$ cat src/rtl/bram_stream_reader.sv
// Burst read engine: walks a synchronous single-port BRAM from a base address and
// presents the words as a valid/ready stream, buffered two deep to hide the read latency.
module bram_stream_reader #(
  parameter int ADDR_WIDTH = 13,
  parameter int DATA_WIDTH = 32
) (
  input  logic                  clk,
  input  logic                  rst_n,
  input  logic                  start,
  input  logic [ADDR_WIDTH-1:0] base_addr,
  input  logic [ADDR_WIDTH:0]   length,
  output logic                  busy,
  output logic                  done,
  output logic                  mem_we,
  output logic [ADDR_WIDTH-1:0] mem_addr,
  output logic [DATA_WIDTH-1:0] mem_din,
  input  logic [DATA_WIDTH-1:0] mem_dout,
  output logic                  m_valid,
  input  logic                  m_ready,
  output logic [DATA_WIDTH-1:0] m_data,
  output logic                  m_last,
  output logic [1:0]            dbg_state
);

  typedef enum logic [1:0] {
    S_IDLE  = 2'd0,
    S_RUN   = 2'd1,
    S_DRAIN = 2'd2,
    S_FIN   = 2'd3
  } state_t;

  localparam logic [ADDR_WIDTH:0] CNT_ONE = 1;

  state_t                r_state;
  state_t                w_state_next;
  logic [ADDR_WIDTH-1:0] r_base;
  logic [ADDR_WIDTH-1:0] r_mem_addr;
  logic [ADDR_WIDTH:0]   r_length;
  logic [ADDR_WIDTH:0]   r_issued;
  logic                  r_inflight;
  logic                  r_inflight_last;
  logic [DATA_WIDTH-1:0] r_buf [2];
  logic [1:0]            r_buf_last;
  logic                  r_rd_ptr;
  logic                  r_wr_ptr;
  logic [1:0]            r_count;
  logic                  w_pop;
  logic                  w_push;
  logic                  w_issue;
  logic [2:0]            w_occ;

  // Stream handshake: a word moves on a clk edge where m_valid and m_ready are both high;
  // while m_valid is high and m_ready low, m_data and m_last are held unchanged.
  assign w_pop  = (r_count != 2'd0) && m_ready;
  assign w_push = r_inflight;
  // Occupancy after this edge's pop: a pop frees a slot in time for a read issued now.
  assign w_occ  = {1'b0, r_count} + {2'b00, r_inflight} - {2'b00, w_pop};
  assign w_issue = (r_state == S_RUN) && (r_issued < r_length) && (w_occ < 3'd2);

  always_comb begin
    w_state_next = r_state;
    case (r_state)
      S_IDLE:  if (start) w_state_next = (length == '0) ? S_FIN : S_RUN;
      S_RUN:   if (r_issued == r_length) w_state_next = S_DRAIN;
      S_DRAIN: if (!r_inflight && ((r_count == 2'd0) || (r_count == 2'd1 && w_pop)))
                 w_state_next = S_FIN;
      S_FIN:   w_state_next = S_IDLE;
      default: w_state_next = S_IDLE;
    endcase
  end

  always_ff @(posedge clk) begin
    if (!rst_n) begin
      r_state         <= S_IDLE;
      r_base          <= '0;
      r_length        <= '0;
      r_issued        <= '0;
      r_mem_addr      <= '0;
      r_inflight      <= 1'b0;
      r_inflight_last <= 1'b0;
      r_buf[0]        <= '0;
      r_buf[1]        <= '0;
      r_buf_last      <= 2'b00;
      r_rd_ptr        <= 1'b0;
      r_wr_ptr        <= 1'b0;
      r_count         <= 2'd0;
    end else begin
      r_state <= w_state_next;
      if (r_state == S_IDLE && start) begin
        r_base   <= base_addr;
        r_length <= length;
        r_issued <= '0;
      end
      // Address arithmetic truncates to ADDR_WIDTH, so bursts wrap from the top to 0.
      if (w_issue) begin
        r_mem_addr      <= r_base + r_issued[ADDR_WIDTH-1:0];
        r_issued        <= r_issued + CNT_ONE;
        r_inflight_last <= ((r_issued + CNT_ONE) == r_length);
      end
      r_inflight <= w_issue;
      if (w_push) begin
        r_buf[r_wr_ptr]      <= mem_dout;
        r_buf_last[r_wr_ptr] <= r_inflight_last;
        r_wr_ptr             <= ~r_wr_ptr;
      end
      if (w_pop) r_rd_ptr <= ~r_rd_ptr;
      case ({w_push, w_pop})
        2'b10:   r_count <= r_count + 2'd1;
        2'b01:   r_count <= r_count - 2'd1;
        default: r_count <= r_count;
      endcase
    end
  end

  assign m_valid   = (r_count != 2'd0);
  assign m_data    = r_buf[r_rd_ptr];
  assign m_last    = m_valid & r_buf_last[r_rd_ptr];
  assign busy      = (r_state == S_RUN) || (r_state == S_DRAIN);
  assign done      = (r_state == S_FIN);
  assign mem_we    = 1'b0;
  assign mem_din   = '0;
  assign mem_addr  = r_mem_addr;
  assign dbg_state = r_state;

endmodule

$ cat config.mk
export PLATFORM = ihp-sg13g2
export DESIGN_NAME = bram_stream_reader
export DESIGN_NICKNAME = d
export VERILOG_FILES = /design/src/rtl/bram_stream_reader.sv
export SDC_FILE = /design/constraint.sdc
export NUM_CORES = 1
export LEC_CHECK = 0
export BUFFER_PORTS_ARGS = -buffer_cell sg13g2_buf_2
export CAP_MARGIN = 20
export CORE_MARGIN = 30
export CORE_UTILIZATION = 46
export CTS_CLUSTER_SIZE = 8
export DETAILED_ROUTE_END_ITERATION = 8
export PLACE_DENSITY = 0.69
export SETUP_SLACK_MARGIN = 0.3
export SYNTH_ARGS = -nofsm -noshare
export SYNTH_HDL_FRONTEND = slang
export SYNTH_SLANG_ARGS = --single-unit
$ cat constraint.sdc
create_clock -name clk -period 5.5 [get_ports clk]
set_clock_uncertainty 0.2 [all_clocks]
set_input_delay 0.275 -clock clk [delete_from_list [all_inputs] [get_ports clk]]
set_output_delay 0.275 -clock clk [all_outputs]
set_load 0.02 [all_outputs]
Word-level counts from Yosys, hierarchy flattened
Memory sizes are Yosys's and may differ from the RTL's. A register that Yosys moved wholly into a read port is not among the register bits.
Index checks and enable logic that the tools add are counted.
- add/subtract/negate cells: 6
- $lt $le $gt $ge: 5
- equality and inequality tests: 11
- multiplexer cells: 22
- bitwise logic cells: 3
- reductions and logical operators: 18
- operators with widths (kind ; count):
    32-bit two-way mux ; 1
    32-bit OR reduction ; 1
    14-bit == test ; 2
    14-bit two-way mux ; 2
    14-bit by 1-bit adder with 14-bit output (second input constant) ; 1
    14-bit zero test ; 1
    14-bit < comparator ; 1
    13-bit adder ; 1
    1-bit two-way mux ; 11
    2-bit two-way mux ; 4
    2-bit case mux with 4 select lines ; 1
    1-bit logical AND ; 7
    2-bit by 1-bit == test with 1-bit output (second input constant) ; 3
    2-bit == test (second input constant) ; 3
    2-bit nonzero test ; 3
    2-bit zero test ; 2
    1-bit by 2-bit < comparator with 1-bit output (second input constant) ; 2
    2-bit inequality test (second input constant) ; 2
    2-bit case mux with 2 select lines ; 1
    2-bit by 1-bit adder with 3-bit output ; 1
    3-bit by 2-bit < comparator with 1-bit output (second input constant) ; 1
    3-bit AND reduction ; 1
    3-bit by 1-bit subtractor with 3-bit output ; 1
    2-bit by 1-bit adder with 2-bit output (second input constant) ; 1
    9 further kinds ; 11
- register bits after elaboration: 64
- memory bits (writable): 64
- input port bits: 63
- logic and storage cells: 77
- memories kept: 1
- memory list (memory ; words ; width ; read ports ; clocked after Yosys merged registers in ; wr ports ; line ; text):
    r_buf ; 2 ; 32 ; 1 ; 1 ; 2 ; 42 ; logic [DATA_WIDTH-1:0] r_buf [2];

Longest topological paths before layout
- depth after elaboration: 7
- depth in mapped cells: 12
- gate-level depth less buffers: 9

Least setup slack after synthesis
OpenSTA, ideal clock, no wires.
- path type: register to register
- start: reg r_issued[1]
- end: reg r_inflight_last
- library setup time: 122 ps
- data arrival time: 1452 ps
- required time: 5178 ps
- slack: 3726 ps
- cell stages (with the launch flop): 13
- path buffers: 3
- period minus slack after synthesis: 1774 ps
- path through: dfrbpq_1 > buf_2 > and3_1 > buf_2 > and4_1 > and4_1 > buf_2 > xnor2_1 > o21ai_1 > a22oi_1 > nor4_1 > a21oi_1 > nor2_1
- longest elaborated chain between the ends: 3
- elaborated cells between the ends (all ways): 5
- classes of those cells: add/sub: 1; order compare: 1; eq/ne: 1; reduce/logical: 2
- ends and longest elaborated chain (element ; line ; text):
    from (decl) ; 39 ; logic [ADDR_WIDTH:0] r_issued;
    from (signal assigned) ; 97 ; r_issued <= r_issued + CNT_ONE;
    branches (longest 3 deep; another with 14-bit by 1-bit adder with 14-bit output) ; -- ;
    to (signal assigned) ; 98 ; r_inflight_last <= ((r_issued + CNT_ONE) == r_length);
    to (decl) ; 41 ; logic r_inflight_last;
Several ways; the timed one is not identified.
A chain may end at the register's enable or synchronous reset.

Final worst setup path
- start: reg r_issued[3]
- end: reg r_issued[9]
- longest elaborated chain between the ends: 4
- elaborated cells between the ends (all ways): 6
- classes of those cells: add/sub: 1; order compare: 1; mux: 1; reduce/logical: 3
- ends and longest elaborated chain (element ; line ; text):
    14-bit < comparator ; 58 ; assign w_issue = (r_state == S_RUN) && (r_issued < r_length) && (w_occ < 3'd2);
    1-bit logical AND (2 in a row) ; 58 ;
    14-bit two-way mux or 2-bit nonzero test (tied branches) ; -- ;
Parallel ways exist; a longest one is shown, timed or not.

==> summary.txt <==
Power
  • Cell Pwr Density: 164 nW/um2
  • Power, Total: 2.82 mW
  • Leak: 778 nW
  • Worst VDD drop: 6.15 mV

Floorplanning
  • Die Wd: 227 um
  • Height of the die: 227 um
  • Cell Rows: 44
  • Boundary pin count: 147
  • N_taps: 0
  • Die area: 51600 um2
  • Core area: 27700 um2
  • Starting Density: 0.464

Routing
  • DRT iter0 DRCs: 314
  • Total Routed Length: 28800 um
  • Drt pass-1 iters: 5
  • Via density: 5.45
  • Metal2 WL: 15600 um
  • Metal4 WL: 738 um
  • Final antenna-violating net count: 0
  • Total number of vias: 6370
  • Top Layer Used: Metal4
  • DRC: 0
  • Metal3 WL: 12400 um
  • WL per Instance: 24.6 um

Clock tree
  • H-tree levels: 5
  • Clock latency on the worst-skew pair: 0.37 ns
  • CTS tree: done
  • CTS Root Cell: buf_8
  • # clock sinks: 129
  • Clock Pin Slew Worst Setup and Hold Paths: 0.02 ns
  • CTS max path bufs: 3
  • Inserted Clock Buffers: 49

Timing
  • RSZ-0062 raised after global routing: false
  • Setup TNS: 0 ns
  • Fin. Hold Viols: 0
  • Fin Hold WS: 0.0952 ns
  • Max_slew headroom: 0.779
  • Worst Tran Pin Value: 0.554 ns
  • Fin crit period: 2.16 ns
  • Setup ws final: 3.34 ns
  • Max-fanout violation count: 1
  • Fmax: 464 MHz
  • Final Max Tran Viols: 0
  • Final cycle utilization of the critical path: 0.392
  • Final Setup Violations: 0

Layout
  • Final Util: 0.620
  • Final Non-Filler Cells: 1169
  • Area growth syn-to-layout: 33.4%
  • NumNets Final: 1233
  • N_diodes: 0
  • Fin area: 17200 um2
  • Fraction of layout cells with a size suffix above 1: 0.141

Synthesis
  • Largest area contributor in the netlist: dfrbpq_1
  • Post-synthesis area per instance: 15.6 um2
  • Netlist Area Pre-Place: 12900 um2
  • Register bit total from synthesis: 129
  • Primary FF master, synth: dfrbpq_1
  • Mapped Cells: 822
  • Post-synthesis sequential area ratio: 0.491
  • Synth area leaders: dfrbpq_1, a22oi_1, a21oi_1, mux2_1, buf_1
  • Top cells by count, synth: dfrbpq_1, inv_1, buf_1
  • Yosys top cell area share: 0.491
  • YS warnings: 1
  • Most common cell in the synthesized netlist: dfrbpq_1
  • Yosys cell types: 35

Placed design
  • # port buffers: 113
  • DPL Wire Length: 21500 um
  • Placed Instance Area: 14700 um2
  • Placed Cells: 1058
  • Placer congestion estimate: 0.576
  • Setup WS pre-CTS: 3.38 ns

Worst setup path
  • Critical path class: reg -> reg
  • Critical Path RT: 5.53 ns
  • WP data arrival: 2.19 ns
  • Crit start category: flip-flop
  • CP max FO: 8
  • Crit end category: flip-flop

Global route
  • Vias in the first global route: 6569
  • Total GRT Usage: 0.0741
  • Global-route wire length before repair: 44000 um
  • GRT overflow: 0
  • Initial antenna violation count: 0
  • Largest net degree at the start of global routing: 17

Job
  • MaxCap Viol Count: 0

Status
  • Outcome: complete, but fails checks
  • Failing checks: max-fanout violations

Min path
  • Path type of the worst min-delay path: reg -> reg
[cell type report]
type                    instances  area, um2
flip-flops and latches        129       6320
clock buffers                  49       1500
repair buffers                234       2460
clock inverters                 1       5.44
multi-input cells             508       5240
tie cells                     162       1180
inverters                      86        468
fillers                      1400      10500
[critical path: stages (launching register included)]
cell and delay, ns:
dfrbpq_1 0.22, buf_1 0.18, xnor2_1 0.16, nand3_1 0.11
nor3_1 0.14, nand2_1 0.08, a21o_1 0.14, and2_1 0.15
nor2_1 0.25, buf_1 0.21, o21ai_1 0.11, a21oi_1 0.08
[logic make-up after synthesis]
kind of cell / count (synthesis) / share of synthesized area
AO/OA/AOI/OAI: 190 / 0.148
buffers and inverters: 183 / 0.101
AND/OR/NAND/NOR: 244 / 0.166
multiplexers: 34 / 0.0480
flip-flops: 129 / 0.491
XOR/XNOR: 40 / 0.0451
other: 2 / 0.00113
[flip-flops by register name, summed over array words and instances, names as in the netlist, named ones only]
register / flops
r_buf: 64
r_issued: 14
r_length: 14
mem_addr: 13
r_base: 13
dbg_state: 2
r_buf_last: 2
r_count: 2
r_inflight: 1
r_inflight_last: 1
r_rd_ptr: 1
r_wr_ptr: 1
[report_power, final]
part	internal, mW	switching, mW
Clock	0.861	0.346
Combinational	0.114	0.145
Sequential	1.33	0.0235
Total	2.30	0.514
[routing by layer]
layer / vias to the layer above / GRT usage
Metal5: - / 0
Metal4: 0 / 0
Metal3: 118 / 0.114
Metal2: 2888 / 0.190
Metal1: 3364 / -
[cells in the final DEF (no fill, tap or decap), types with 3 or more instances in the layout]
master and count:
dfrbpq_1 129, tiehi 129, buf_2 113, inv_1 87
a22oi_1 72, a21oi_1 71, nand2_1 64, dlygate4sd3_1 61
buf_1 60, nand2b_1 44, nor2_1 43, o21ai_1 36
mux2_1 34, tielo 33, buf_8 33, xnor2_1 24
xor2_1 16, nand3_1 16, buf_16 16, nor2b_1 15
and2_1 12, nor3_1 12, nor4_1 8, nand4_1 7
nand3b_1 7, and3_1 5, a221oi_1 5, or3_1 5
a21o_1 4, and4_1 3
[what timing repair did]
item                                   in CTS  in global routing
endpoints found under the hold margin      96                  0
setup buffers                               0                  0
hold buffers                               61                  0
gates resized for setup                     0                  0
[final timing paths]
check             cells past startpoint    startpoint            to  slack, ns
setup / recovery                     11   r_issued[3]   r_issued[9]       3.34
hold / removal                        2  mem_addr[10]  mem_addr[10]        0.1
setup reg to reg                     11   r_issued[3]   r_issued[9]       3.34
hold reg to reg                       2  mem_addr[10]  mem_addr[10]        0.1
No activity file was read; power rests on OpenSTA's default activity.
